==> src/rtl/reorder_buffer_pkg.sv <==
// Shared constants for the reorder buffer: sizing, field widths and instruction ids.
// Ids are grouped so loads, stores, branches, upper/jump and ALU ops form contiguous ranges.
package reorder_buffer_pkg;

   localparam int unsigned ROBSize      = 16;
   localparam int unsigned ROBIdxWidth  = 4;
   localparam int unsigned InstrIdWidth = 6;
   localparam int unsigned RegIdxWidth  = 5;
   localparam int unsigned DataWidth    = 32;

   localparam logic TRUE  = 1'b1;
   localparam logic FALSE = 1'b0;
   localparam logic [DataWidth-1:0] ZERO = '0;

   localparam logic [InstrIdWidth-1:0] LB    = 6'd0;
   localparam logic [InstrIdWidth-1:0] LH    = 6'd1;
   localparam logic [InstrIdWidth-1:0] LW    = 6'd2;
   localparam logic [InstrIdWidth-1:0] LBU   = 6'd3;
   localparam logic [InstrIdWidth-1:0] LHU   = 6'd4;
   localparam logic [InstrIdWidth-1:0] SB    = 6'd5;
   localparam logic [InstrIdWidth-1:0] SH    = 6'd6;
   localparam logic [InstrIdWidth-1:0] SW    = 6'd7;
   localparam logic [InstrIdWidth-1:0] BEQ   = 6'd8;
   localparam logic [InstrIdWidth-1:0] BNE   = 6'd9;
   localparam logic [InstrIdWidth-1:0] BLT   = 6'd10;
   localparam logic [InstrIdWidth-1:0] BGE   = 6'd11;
   localparam logic [InstrIdWidth-1:0] BLTU  = 6'd12;
   localparam logic [InstrIdWidth-1:0] BGEU  = 6'd13;
   localparam logic [InstrIdWidth-1:0] LUI   = 6'd14;
   localparam logic [InstrIdWidth-1:0] AUIPC = 6'd15;
   localparam logic [InstrIdWidth-1:0] JAL   = 6'd16;
   localparam logic [InstrIdWidth-1:0] JALR  = 6'd17;
   localparam logic [InstrIdWidth-1:0] ADDI  = 6'd18;
   localparam logic [InstrIdWidth-1:0] ADD   = 6'd27;
   localparam logic [InstrIdWidth-1:0] SUB   = 6'd28;

endpackage

==> src/rtl/reorder_buffer_commit_decode.sv <==
// Classifies the retiring instruction: does it write the register file, is it a store.
module reorder_buffer_commit_decode
   import reorder_buffer_pkg::*;
(
   input  logic [InstrIdWidth-1:0] instr_id_i,
   input  logic [RegIdxWidth-1:0]  rd_i,
   output logic                    regfile_we_o,
   output logic                    store_o
);

   always_comb begin
      regfile_we_o = FALSE;
      store_o      = FALSE;
      if ((instr_id_i <= LHU) || ((instr_id_i >= LUI) && (instr_id_i <= JALR)) ||
          (instr_id_i >= ADDI)) begin
         regfile_we_o = (rd_i != '0);
      end
      if ((instr_id_i >= SB) && (instr_id_i <= SW)) begin
         store_o = TRUE;
      end
   end

endmodule

==> src/rtl/reorder_buffer.sv <==
// Circular reorder buffer: in-order issue at tail, out-of-order CDB writeback, in-order
// retirement at head, with a full pipeline flush when a mispredicted control op retires.
module reorder_buffer
   import reorder_buffer_pkg::*;
#(
   parameter int unsigned ROBSize     = reorder_buffer_pkg::ROBSize,
   parameter int unsigned ROBIdxWidth = reorder_buffer_pkg::ROBIdxWidth
) (
   input  logic                    clk_in,
   input  logic                    rst_in,
   input  logic                    rdy_in,
   input  logic                    issue_en_in,
   input  logic [InstrIdWidth-1:0] issue_instr_id_in,
   input  logic [RegIdxWidth-1:0]  issue_rd_in,
   input  logic                    alu_cdb_en_in,
   input  logic [ROBIdxWidth-1:0]  alu_cdb_idx_in,
   input  logic [DataWidth-1:0]    alu_cdb_val_in,
   input  logic                    alu_cdb_mispred_in,
   input  logic [DataWidth-1:0]    alu_cdb_target_in,
   input  logic                    lsb_cdb_en_in,
   input  logic [ROBIdxWidth-1:0]  lsb_cdb_idx_in,
   input  logic [DataWidth-1:0]    lsb_cdb_val_in,
   input  logic [ROBIdxWidth-1:0]  query1_idx_in,
   input  logic [ROBIdxWidth-1:0]  query2_idx_in,
   output logic                    query1_ready_out,
   output logic [DataWidth-1:0]    query1_val_out,
   output logic                    query2_ready_out,
   output logic [DataWidth-1:0]    query2_val_out,
   output logic                    rob_empty_out,
   output logic [ROBIdxWidth-1:0]  rob_head_out,
   output logic [ROBIdxWidth-1:0]  rob_tail_out,
   output logic                    commit_regfile_en_out,
   output logic [RegIdxWidth-1:0]  commit_rd_out,
   output logic [DataWidth-1:0]    commit_val_out,
   output logic [ROBIdxWidth-1:0]  commit_idx_out,
   output logic                    commit_lsb_en_out,
   output logic                    flush_out,
   output logic [DataWidth-1:0]    flush_pc_out
);

   logic [ROBSize-1:0]      busy_q;
   logic [ROBSize-1:0]      ready_q;
   logic [ROBSize-1:0]      mispred_q;
   logic [InstrIdWidth-1:0] instr_id_q [ROBSize];
   logic [RegIdxWidth-1:0]  rd_q       [ROBSize];
   logic [DataWidth-1:0]    val_q      [ROBSize];
   logic [DataWidth-1:0]    target_q   [ROBSize];

   logic [ROBIdxWidth-1:0]  head_q, tail_q, head_inc;
   logic                    empty_q;

   logic                    regfile_en_q, lsb_en_q, flush_q;
   logic [RegIdxWidth-1:0]  commit_rd_q;
   logic [DataWidth-1:0]    commit_val_q, flush_pc_q;
   logic [ROBIdxWidth-1:0]  commit_idx_q;

   logic                    alu_hit, lsb_hit;
   logic                    head_ready, head_mispred;
   logic [DataWidth-1:0]    head_val, head_target;
   logic                    do_commit, do_flush, do_issue;
   logic                    dec_regfile_we, dec_store;

   // A frozen cycle ignores the buses entirely, including for bypass.
   assign alu_hit  = rdy_in && alu_cdb_en_in;
   assign lsb_hit  = rdy_in && lsb_cdb_en_in;
   assign head_inc = head_q + 1'b1;

   function automatic logic [DataWidth:0] lookup(input logic [ROBIdxWidth-1:0] idx);
      lookup = {FALSE, ZERO};
      if (ready_q[idx]) lookup = {TRUE, val_q[idx]};
      if (alu_hit && (alu_cdb_idx_in == idx)) lookup = {TRUE, alu_cdb_val_in};
      if (lsb_hit && (lsb_cdb_idx_in == idx)) lookup = {TRUE, lsb_cdb_val_in};
   endfunction

   always_comb begin
      {query1_ready_out, query1_val_out} = lookup(query1_idx_in);
      {query2_ready_out, query2_val_out} = lookup(query2_idx_in);
   end

   // Head view with same-cycle CDB bypass so a result can retire the cycle it arrives.
   always_comb begin
      head_ready   = ready_q[head_q];
      head_val     = val_q[head_q];
      head_mispred = mispred_q[head_q];
      head_target  = target_q[head_q];
      if (alu_hit && (alu_cdb_idx_in == head_q)) begin
         head_ready   = TRUE;
         head_val     = alu_cdb_val_in;
         head_mispred = alu_cdb_mispred_in;
         head_target  = alu_cdb_target_in;
      end
      if (lsb_hit && (lsb_cdb_idx_in == head_q)) begin
         head_ready = TRUE;
         head_val   = lsb_cdb_val_in;
      end
      do_commit = rdy_in && !empty_q && busy_q[head_q] && head_ready;
      do_flush  = do_commit && head_mispred;
      do_issue  = rdy_in && issue_en_in && !do_flush;
   end

   reorder_buffer_commit_decode u_commit_decode (
      .instr_id_i   (instr_id_q[head_q]),
      .rd_i         (rd_q[head_q]),
      .regfile_we_o (dec_regfile_we),
      .store_o      (dec_store)
   );

   always_ff @(posedge clk_in) begin
      if (rst_in) begin
         head_q       <= '0;
         tail_q       <= '0;
         empty_q      <= TRUE;
         busy_q       <= '0;
         ready_q      <= '0;
         mispred_q    <= '0;
         regfile_en_q <= FALSE;
         lsb_en_q     <= FALSE;
         flush_q      <= FALSE;
         commit_rd_q  <= '0;
         commit_val_q <= ZERO;
         commit_idx_q <= '0;
         flush_pc_q   <= ZERO;
         for (int i = 0; i < ROBSize; i++) begin
            instr_id_q[i] <= '0;
            rd_q[i]       <= '0;
            val_q[i]      <= ZERO;
            target_q[i]   <= ZERO;
         end
      end else if (!rdy_in) begin
         regfile_en_q <= FALSE;
         lsb_en_q     <= FALSE;
         flush_q      <= FALSE;
      end else begin
         regfile_en_q <= do_commit && dec_regfile_we;
         lsb_en_q     <= do_commit && dec_store;
         flush_q      <= do_flush;
         if (do_commit) begin
            commit_rd_q  <= rd_q[head_q];
            commit_val_q <= head_val;
            commit_idx_q <= head_q;
         end
         if (do_flush) begin
            flush_pc_q <= head_target;
            head_q     <= '0;
            tail_q     <= '0;
            empty_q    <= TRUE;
            busy_q     <= '0;
         end else begin
            if (alu_hit) begin
               ready_q[alu_cdb_idx_in]   <= TRUE;
               val_q[alu_cdb_idx_in]     <= alu_cdb_val_in;
               mispred_q[alu_cdb_idx_in] <= alu_cdb_mispred_in;
               target_q[alu_cdb_idx_in]  <= alu_cdb_target_in;
            end
            if (lsb_hit) begin
               ready_q[lsb_cdb_idx_in] <= TRUE;
               val_q[lsb_cdb_idx_in]   <= lsb_cdb_val_in;
            end
            if (do_commit) begin
               busy_q[head_q] <= FALSE;
               head_q         <= head_inc;
            end
            // Issue is last so a slot freed by this cycle's commit is overwritten cleanly.
            if (do_issue) begin
               busy_q[tail_q]     <= TRUE;
               ready_q[tail_q]    <= FALSE;
               mispred_q[tail_q]  <= FALSE;
               instr_id_q[tail_q] <= issue_instr_id_in;
               rd_q[tail_q]       <= issue_rd_in;
               tail_q             <= tail_q + 1'b1;
               empty_q            <= FALSE;
            end else if (do_commit && (head_inc == tail_q)) begin
               empty_q <= TRUE;
            end
         end
      end
   end

   assign rob_empty_out         = empty_q;
   assign rob_head_out          = head_q;
   assign rob_tail_out          = tail_q;
   assign commit_regfile_en_out = regfile_en_q;
   assign commit_rd_out         = commit_rd_q;
   assign commit_val_out        = commit_val_q;
   assign commit_idx_out        = commit_idx_q;
   assign commit_lsb_en_out     = lsb_en_q;
   assign flush_out             = flush_q;
   assign flush_pc_out          = flush_pc_q;

endmodule

==> config.mk <==
export PLATFORM = asap7
export DESIGN_NAME = reorder_buffer
export DESIGN_NICKNAME = d
export VERILOG_FILES = /design/src/rtl/reorder_buffer_pkg.sv /design/src/rtl/reorder_buffer_commit_decode.sv /design/src/rtl/reorder_buffer.sv
export SDC_FILE = /design/constraint.sdc
export NUM_CORES = 2
export LEC_CHECK = 0
export BUFFER_PORTS_ARGS = -buffer_cell BUFx2_ASAP7_75t_R
export CORE_ASPECT_RATIO = 0.5
export CORE_MARGIN = 1.2
export CORE_UTILIZATION = 31
export CORNER = BC
export CTS_BUF_LIST = BUFx8_ASAP7_75t_R
export DETAILED_ROUTE_END_ITERATION = 10
export HOLD_SLACK_MARGIN = 15.0
export MAX_ROUTING_LAYER = M5
export PLACE_DENSITY = 0.48
export SYNTH_ARGS = -nofsm -noshare
export SYNTH_HDL_FRONTEND = slang
export SYNTH_SLANG_ARGS = --single-unit
==> constraint.sdc <==
# times in ps, capacitances in fF
create_clock -name clk_in -period 390 [get_ports clk_in]
set_clock_uncertainty 10 [all_clocks]
set_input_delay 58.5 -clock clk_in [delete_from_list [all_inputs] [get_ports clk_in]]
set_output_delay 58.5 -clock clk_in [all_outputs]
set_load 1 [all_outputs]
==> asap7_excerpts/config.mk <==
# Some lines of asap7/config.mk
# A value set with ?= is a default, which the design's own settings replace.
export DONT_USE_CELLS          = *x1p*_ASAP7* *xp*_ASAP7*
export DONT_USE_CELLS          += SDF* ICG*
export IO_PLACER_H             ?= M4
export IO_PLACER_V             ?= M5
export PLACE_DENSITY ?= 0.60
export MIN_ROUTING_LAYER       ?= M2
export MIN_CLK_ROUTING_LAYER   ?= M4
export MAX_ROUTING_LAYER       ?= M7
==> asap7_excerpts/tech.lef <==
# Some lines of asap7/lef/asap7_tech_1x_201209.lef
LAYER M1
  TYPE ROUTING ;
  DIRECTION VERTICAL ;
  PITCH 0.036 ;
  WIDTH 0.018 ;
END M1
LAYER M2
  TYPE ROUTING ;
  DIRECTION HORIZONTAL ;
  WIDTH 0.018 ;
  PITCH 0.045 0.036 ;
END M2
LAYER M3
  TYPE ROUTING ;
  DIRECTION VERTICAL ;
  PITCH 0.036 ;
  WIDTH 0.018 ;
END M3
LAYER M4
  TYPE ROUTING ;
  DIRECTION HORIZONTAL ;
  PITCH 0.048 ;
  WIDTH 0.024 ;
END M4
LAYER M5
  TYPE ROUTING ;
  DIRECTION VERTICAL ;
  PITCH 0.048 ;
  WIDTH 0.024 ;
END M5
LAYER M6
  TYPE ROUTING ;
  DIRECTION HORIZONTAL ;
  PITCH 0.064 ;
  WIDTH 0.032 ;
END M6
LAYER M7
  TYPE ROUTING ;
  DIRECTION VERTICAL ;
  PITCH 0.064 ;
  WIDTH 0.032 ;
  TYPE ROUTING ;
  DIRECTION VERTICAL ;
END M7
# Some lines of asap7/lef/asap7sc7p5t_28_R_1x_220121a.lef
SITE asap7sc7p5t
  CLASS CORE ;
  SIZE 0.054 BY 0.270 ;
END asap7sc7p5t
==> asap7_excerpts/setRC.tcl <==
# Some lines of asap7/setRC.tcl
# Resistance in kohm and capacitance in fF, per um of wire. Final timing uses extracted values instead.
set_layer_rc -layer M2 -resistance 4.62311E-02 -capacitance 1.84542E-01
set_layer_rc -layer M3 -resistance 3.63251E-02 -capacitance 1.53955E-01
set_layer_rc -layer M4 -resistance 2.03083E-02 -capacitance 1.89434E-01
set_layer_rc -layer M5 -resistance 1.93005E-02 -capacitance 1.71593E-01
set_layer_rc -layer M6 -resistance 1.18619E-02 -capacitance 1.76146E-01
set_layer_rc -layer M7 -resistance 1.25311E-02 -capacitance 1.47030E-01
set_wire_rc -signal -resistance 3.23151E-02 -capacitance 1.73323E-01
set_wire_rc -clock -resistance 5.13971E-02 -capacitance 1.44549E-01
==> asap7_excerpts/cells.lib <==
/* Parts of the Liberty data used for synthesis and timing (excerpt, values as in the source).
   Cells: for some kinds of gate, the type with the most total area after synthesis. It also covers
   part of the worst setup path after layout. Some of that path's arcs have their delay table, with
   only the index points near the path's slews and loads. Of an arc's conditions, only those that
   set its delay on the path are kept. Further tables are examples, with their first few index
   points only. All files have the units and conditions of the first. Other cells, attributes and
   tables are omitted. */
/* asap7/lib/NLDM/asap7sc7p5t_AO_RVT_FF_nldm_211120.lib.gz */
library (asap7sc7p5t_AO_RVT_FF_nldm_211120) {
  delay_model : table_lookup;
  capacitive_load_unit (1,ff);
  leakage_power_unit : "1pW";
  time_unit : "1ps";
  voltage_unit : "1V";
  nom_temperature : 0;
  nom_voltage : 0.77;
  operating_conditions (PVT_0P77V_0C) {
    process : 1;
    temperature : 0;
    voltage : 0.77;
  }
  lu_table_template (delay_template_7x7_x1) {
    variable_1 : input_net_transition;
    variable_2 : total_output_net_capacitance;
  }
  cell (AO221x1_ASAP7_75t_R) {
    area : 0.1458;
    leakage_power () {
      value : 77.6341;
    }
    pin (Y) {
      direction : output;
      function : "(A1 * A2) + (B1 * B2) + (C)";
    }
    pin (A1) {
      direction : input;
      capacitance : 0.524398;
    }
    pin (A2) {
      direction : input;
      capacitance : 0.490212;
    }
    pin (B1) {
      direction : input;
      capacitance : 0.570435;
    }
    pin (B2) {
      direction : input;
      capacitance : 0.537586;
    }
    pin (C) {
      direction : input;
      capacitance : 0.534412;
    }
  }
  cell (AOI211x1_ASAP7_75t_R) {
    area : 0.17496;
    pin (Y) {
      direction : output;
      function : "(!A1 * !B * !C) + (!A2 * !B * !C)";
      timing () {
        related_pin : "C";
        timing_sense : negative_unate;
        timing_type : combinational;
        when : "(!A1 * A2 * !B)";
        cell_fall (delay_template_7x7_x1) {
          index_1 ("10, 20, 40");
          index_2 ("0.72, 1.44, 2.88");
          values ( \
            "7.34189, 9.24734, 12.6983", \
            "9.2565, 11.7514, 15.8443", \
            "11.756, 15.0769, 20.4649" \
          );
        }
      }
    }
    pin (A1) {
      direction : input;
      capacitance : 0.91577;
    }
    pin (A2) {
      direction : input;
      capacitance : 0.997;
    }
    pin (B) {
      direction : input;
      capacitance : 0.975073;
    }
    pin (C) {
      direction : input;
      capacitance : 1.05968;
    }
  }
}
/* asap7/lib/NLDM/asap7sc7p5t_INVBUF_RVT_FF_nldm_220122.lib.gz */
library (asap7sc7p5t_INVBUF_RVT_FF_nldm_211120) {
  cell (BUFx2_ASAP7_75t_R) {
    area : 0.0729;
    leakage_power () {
      value : 86.9786;
    }
    pin (Y) {
      direction : output;
      function : "A";
    }
    pin (A) {
      direction : input;
      capacitance : 0.577042;
    }
  }
}
/* asap7/lib/NLDM/asap7sc7p5t_OA_RVT_FF_nldm_211120.lib.gz */
library (asap7sc7p5t_OA_RVT_FF_nldm_211120) {
  power_lut_template (power_template_7x7_x1) {
    variable_1 : input_transition_time;
    variable_2 : total_output_net_capacitance;
  }
  cell (OA211x2_ASAP7_75t_R) {
    area : 0.11664;
    leakage_power () {
      value : 109.87;
    }
    pin (Y) {
      direction : output;
      function : "(A1 * B * C) + (A2 * B * C)";
      internal_power () {
        related_pin : "C";
        when : "(!A1 * A2 * B)";
        rise_power (power_template_7x7_x1) {
          index_1 ("5, 10, 20");
          index_2 ("1.44, 2.88, 5.76");
          values ( \
            "0.241871, 0.248194, 0.257926", \
            "0.239628, 0.245737, 0.255553", \
            "0.236844, 0.242005, 0.245015" \
          );
        }
      }
    }
    pin (A1) {
      direction : input;
      capacitance : 0.541166;
    }
    pin (A2) {
      direction : input;
      capacitance : 0.570419;
    }
    pin (B) {
      direction : input;
      capacitance : 0.437017;
    }
    pin (C) {
      direction : input;
      capacitance : 0.447261;
    }
  }
}
/* asap7/lib/NLDM/asap7sc7p5t_SIMPLE_RVT_FF_nldm_211120.lib.gz */
library (asap7sc7p5t_SIMPLE_RVT_FF_nldm_250407) {
  lu_table_template (delay_template_7x7) {
    variable_1 : input_net_transition;
    variable_2 : total_output_net_capacitance;
  }
  cell (AND3x4_ASAP7_75t_R) {
    area : 0.20412;
    pin (Y) {
      direction : output;
      function : "(A * B * C)";
      timing () {
        related_pin : "C";
        timing_sense : positive_unate;
        timing_type : combinational;
        cell_fall (delay_template_7x7) {
          index_1 ("5, 10, 20");
          index_2 ("2.88, 5.76, 11.52");
          values ( \
            "20.0899, 22.6308, 26.7929", \
            "21.7647, 24.2998, 28.4729", \
            "25.2036, 27.7414, 31.9049" \
          );
        }
      }
    }
    pin (A) {
      direction : input;
      capacitance : 1.08526;
    }
    pin (B) {
      direction : input;
      capacitance : 1.04071;
    }
    pin (C) {
      direction : input;
      capacitance : 1.07619;
    }
  }
  cell (NAND2x1_ASAP7_75t_R) {
    area : 0.08748;
    cell_leakage_power : 73.0228;
    leakage_power () {
      value : 73.0228;
    }
    pin (Y) {
      direction : output;
      function : "(!A) + (!B)";
    }
    pin (A) {
      direction : input;
      capacitance : 1.07898;
    }
    pin (B) {
      direction : input;
      capacitance : 1.08055;
    }
  }
  cell (NOR2x2_ASAP7_75t_R) {
    area : 0.1458;
    pin (Y) {
      direction : output;
      function : "(!A * !B)";
      timing () {
        related_pin : "B";
        timing_sense : negative_unate;
        timing_type : combinational;
        cell_rise (delay_template_7x7) {
          index_1 ("5, 10");
          index_2 ("2.88, 5.76");
          values ( \
            "8.06951, 11.8775", \
            "9.57951, 13.4041" \
          );
        }
      }
    }
    pin (A) {
      direction : input;
      capacitance : 2.10831;
    }
    pin (B) {
      direction : input;
      capacitance : 2.22658;
    }
  }
  cell (OR3x1_ASAP7_75t_R) {
    area : 0.08748;
    pin (Y) {
      direction : output;
      function : "(A) + (B) + (C)";
      timing () {
        related_pin : "B";
        timing_sense : positive_unate;
        timing_type : combinational;
        cell_fall (delay_template_7x7) {
          index_1 ("5, 10");
          index_2 ("0.72, 1.44, 2.88");
          values ( \
            "19.2169, 21.7814, 26.0397", \
            "20.2748, 22.8326, 27.0857" \
          );
        }
      }
    }
    pin (A) {
      direction : input;
      capacitance : 0.653695;
    }
    pin (B) {
      direction : input;
      capacitance : 0.613187;
    }
    pin (C) {
      direction : input;
      capacitance : 0.646268;
    }
  }
}
/* asap7/lib/NLDM/asap7sc7p5t_SEQ_RVT_FF_nldm_220123.lib */
library (asap7sc7p5t_SEQ_RVT_FF_nldm_220123) {
  lu_table_template (delay_template_7x7) {
    variable_1 : input_net_transition;
    variable_2 : total_output_net_capacitance;
  }
  power_lut_template (passive_power_template_7x1) {
    variable_1 : input_transition_time;
  }
  cell (DFFHQNx1_ASAP7_75t_R) {
    area : 0.2916;
    leakage_power () {
      value : 150.698;
    }
    pin (QN) {
      direction : output;
      function : "IQN";
    }
    pin (CLK) {
      direction : input;
      capacitance : 0.52201;
      internal_power () {
        when : "(!D * !QN)";
        fall_power (passive_power_template_7x1) {
          index_1 ("5, 10");
          values ( \
            "0.729938, 0.724046" \
          );
        }
      }
    }
    pin (D) {
      direction : input;
      capacitance : 0.62135;
    }
    ff (IQN,IQNN) {
      clocked_on : "CLK";
      next_state : "!D";
    }
  }
  cell (DFFHQNx2_ASAP7_75t_R) {
    area : 0.30618;
    pin (QN) {
      direction : output;
      function : "IQN";
      timing () {
        related_pin : "CLK";
        timing_sense : non_unate;
        timing_type : rising_edge;
        cell_rise (delay_template_7x7) {
          index_1 ("10, 20");
          index_2 ("2.88, 5.76, 11.52");
          values ( \
            "44.7913, 50.9558, 60.8703", \
            "47.3786, 53.5183, 63.422" \
          );
        }
      }
    }
    pin (CLK) {
      direction : input;
      capacitance : 0.521959;
    }
    pin (D) {
      direction : input;
      capacitance : 0.621553;
    }
    ff (IQN,IQNN) {
      clocked_on : "CLK";
      next_state : "!D";
    }
  }
}
; ---- Use of the excerpt's cells after synthesis
[synth_cell_usage]
columns = cell, count, total_area_um2
row1 = DFFHQNx1, 1337, 389.869
row2 = OA211x2, 1131, 131.920
row3 = NAND2x1, 1008, 88.180
row4 = BUFx2, 967, 70.494
row5 = AO221x1, 453, 66.047
row6 = OR3x1, 469, 41.028
row7 = AOI211x1, 63, 11.022
row8 = AND3x4, 5, 1.021
row9 = NOR2x2, 4, 0.583
row10 = other types (36), 4351, 397.655
row11 = total, 9788, 1197.820

; ---- Slew, load and delay along the final worst setup path
; Extracted parasitics: loads include the wires, and delays are computed at the effective capacitance, not at the whole load.
[layout_path_start]
path_type = flip-flop to output port
launch_clk_at_ps = 102.4
[layout_arcs]
columns = cell, pins, edge_in_out, input_wire_delay_ps, in_slew_ps, fanout, output_load_fF, arc_delay_ps, t_out_ps
row1 = DFFHQNx2, CLK to QN, rise to rise, 0.0, 11.6, 4, 6.11, 51.3, 153.7
row2 = NAND2x1, A to Y, rise to fall, 1.9, 31.9, 1, 0.52, 7.8, 163.3
row3 = OA211x2, B to Y, fall to fall, 0.0, 8.8, 1, 0.74, 25.4, 188.7
row4 = OR3x1, B to Y, fall to fall, 0.1, 9.8, 1, 1.13, 21.6, 210.4
row5 = AND3x4, C to Y, fall to fall, 0.1, 12.0, 2, 3.30, 22.7, 233.2
row6 = NOR2x2, B to Y, fall to rise, 0.3, 9.5, 3, 4.07, 10.7, 244.2
row7 = BUFx6f, A to Y, rise to rise, 0.8, 16.5, 4, 9.12, 16.4, 261.4
row8 = BUFx6f, A to Y, rise to rise, 4.0, 18.4, 7, 11.72, 16.2, 281.6
row9 = AOI211x1, C to Y, rise to fall, 8.0, 29.6, 1, 1.12, 12.0, 301.7
row10 = AO21x1, B to Y, fall to fall, 0.2, 25.2, 1, 0.91, 19.6, 321.4
row11 = AO21x1, A2 to Y, fall to fall, 0.1, 9.9, 1, 0.71, 14.8, 336.3
row12 = BUFx2, A to Y, fall to fall, 0.1, 8.5, 1, 1.39, 14.4, 350.8
[layout_capture]
arrival_ps = 351.0
required_ps = 321.5
slack_ps = -29.5

==> impl_metrics.ini <==
[status]
status = finished with violations
violations = setup timing

[placement]
gp_congestion = 0.670
io_buffer_count = 280
place_inst = 10100
place_hpwl_um = 30300

[critical_path]
critical_path_class = flop to output port
cp-start-kind = flop
crit_path_max_fanout = 7
required_ps = 322
crit_path_end_kind = output port
critPathArrivalTime_ps = 351

[synth]
synthSimpleGateAreaFrac = 0.194
synthAdderAreaFrac = 0
ys_ff_latch = 1337
synth-xor-area-share = 0.00398
ys.warnings.count = 1
synth_comb_area_leader = compound AO/OA/AOI/OAI gates
syn_area_sq_mm = 0.00120
synth_nets = 9918
async_flop_share = 0
syn_inst = 9788
ys_seq_area_frac = 0.325
ys.flop_type = DFFHQNx1
ys_types = 45
synth_compound_area_frac = 0.369
avgSynthCellArea_sq_um = 0.122

[drt]
dr_wl_m3_um = 21700
m4_length_um = 5250
wl_m2_um = 18200
dr_total_vias = 104000
post-route-drc-count = 0
antenna_left = 0
drt_iter0_drc = 3460
dr.pass1.iters = 6
routed_wl_um = 46600
vias_per_cell = 9.42
wl_per_cell_um = 4.22

[global_routing]
first_global_vias = 85300
grt_max_degree = 76
grt_usage = 0.165
overflow = 0
grt_pass1_wl_um = 62700

[timing]
rsz0062_at_grt = yes
hold_viol = 0
fmax_mhz = 2380
setup_violations = 64
setup_tns_ps = -1345
fin_hold_ws_ps = 25.9
fin_ws_ps = -29.5
tightest_slew_ps = 209
final-max-slew-violation-count = 0
period_minus_slack_ps = 420
relSlewSlack = 0.348
period_share = 1.08

[cells_and_area]
fin_nets = 10500
n_antenna_cell = 0
nFillCells = 18500
final_common_cell = DFFHQNx1
final_cell_mix = DFFHQNx1, OA211x2, NAND2x1, BUFx2, INVx1
drive_above_1_share = 0.377
syn_to_final_growth_pct = 8.57
post-route-util = 0.338
stdcell_count = 11000

[cts]
htree_levels = 4
tritoncts = done
numCtsBuffers = 163
cts_sinks = 1337
clock_latency_ps = 108
cts_root_buffer = BUFx8
cts_max_path_buffers = 4
clk_pin_slew_ps = 13

[hold_path]
hold_path_class = flop to flop

[floorplanning]
initial_utilization = 0.312
chipWidth_um = 90.3
core-area_sq_mm = 0.00384
num_rows = 162
io_pins = 281
die_height_um = 46.4
die_area_sq_mm = 0.00419

[job]
maxCapViolations = 0

[power_and_ir_drop]
p_leak_nw = 933
ir_drop_uv = 3260
power_mw = 11.3
powerDensity_mw_per_mm2 = 8710
[worst max-delay path, stage by stage, from the launching register on]
cell and delay (ps):
DFFHQNx2 51, NAND2x1 8, OA211x2 25, OR3x1 22
AND3x4 23, NOR2x2 11, BUFx6f 16, BUFx6f 16
AOI211x1 12, AO21x1 20, AO21x1 15, BUFx2 14
[layer usage]
layer / global-route usage / up-vias / share of wire
M4: 0.0381 / 937 / 0.11
M5: 0.0238 / 0 / 0.030
M2: 0.303 / 59600 / 0.39
M6: - / 0 / 0
M3: 0.252 / 7679 / 0.47
M7: - / - / 0
M1: - / 35800 / -
[worst paths after layout]
| path | depth (start not counted) | slack, ps | to | from |
|---|---|---|---|---|
| setup / recovery | 11 | -30 | query1_val_out[17] | ready_q[3] |
| hold / removal | 1 | 26 | mispred_q[0] | mispred_q[0] |
| setup reg to reg | 12 | 1 | val_q[11][10] | rob_head_out[0] |
| hold reg to reg | 1 | 26 | mispred_q[0] | mispred_q[0] |
[timing repair]
action | 4_1_cts | 5_1_grt
cloned | 3 | 0
pin swaps | 29 | 34
setup buffers | 11 | 8
endpoints found under the setup margin | 64 | 86
resized for setup | 62 | 36
endpoints found under the hold margin | 1313 | 0
hold buffers | 654 | 0
[where the power goes]
part / internal [mW] / leakage, nW / switching, mW
sequential: 5.27 / 221 / 0.0662
clock: 2.38 / 32.3 / 2.07
combinational: 0.663 / 680 / 0.876
total: 8.31 / 933 / 3.01
[logic make-up after synthesis]
family | count (synthesis)
buf+inv | 1947
flops | 1337
xor+xnor | 29
compound gates | 3843
simple gates | 2632
[state kept, by name, summed over array words and instances (netlist names), named ones only]
| register | cells |
|---|---|
| busy_q | 16 |
| commit_idx_out | 4 |
| commit_lsb_en_out | 1 |
| commit_rd_out | 5 |
| commit_regfile_en_out | 1 |
| commit_val_out | 32 |
| flush_out | 1 |
| flush_pc_out | 32 |
| instr_id_q | 96 |
| mispred_q | 16 |
| rd_q | 80 |
| ready_q | 16 |
| rob_empty_out | 1 |
| rob_head_out | 4 |
| rob_tail_out | 4 |
| target_q | 512 |
| val_q | 512 |
[cells in the mapped netlist (59+ instances only)]
| cell | number | area share |
|---|---|---|
| BUFx2 | 967 | 0.059 |
| NAND2x1 | 1008 | 0.074 |
| BUFx6f | 59 | 0.0072 |
| BUFx3 | 77 | 0.0056 |
| AOI21x1 | 63 | 0.0061 |
| INVx1 | 803 | 0.029 |
| AO22x1 | 66 | 0.0072 |
| DFFHQNx1 | 1337 | 0.33 |
| AO21x1 | 602 | 0.044 |
| OR3x1 | 469 | 0.034 |
| NOR2x1 | 611 | 0.045 |
| OAI21x1 | 635 | 0.062 |
| OA21x2 | 635 | 0.054 |
| OA211x2 | 1131 | 0.11 |
| AO32x1 | 151 | 0.015 |
| AND2x2 | 270 | 0.020 |
| AND3x1 | 197 | 0.014 |
| AO221x1 | 453 | 0.055 |
| AOI211x1 | 63 | 0.0092 |
[cell type report]
class	instances	area (sq um)	share of cell area
inverter	806	35.6	0.0273
multi-input combinational	6504	681	0.524
tap	570	16.6	0.0128
sequential	1337	390	0.300
clock inverter	63	3.24	0.00249
clock buffer	202	35.3	0.0272
timing repair buffer	1561	138	0.106
[stage by stage]
stage / area [sq um] / setup slack (ps)
3_5_place_dp: 1210 / 16.0
4_1_cts: 1300 / -46.6
3_3_place_gp: 1210 / 11.6
5_1_grt: 1300 / -46.3
6_report: 1300 / -29.5
2_1_floorplan: 1200 / 33.9
No activity file was read; power rests on OpenSTA's default activity.
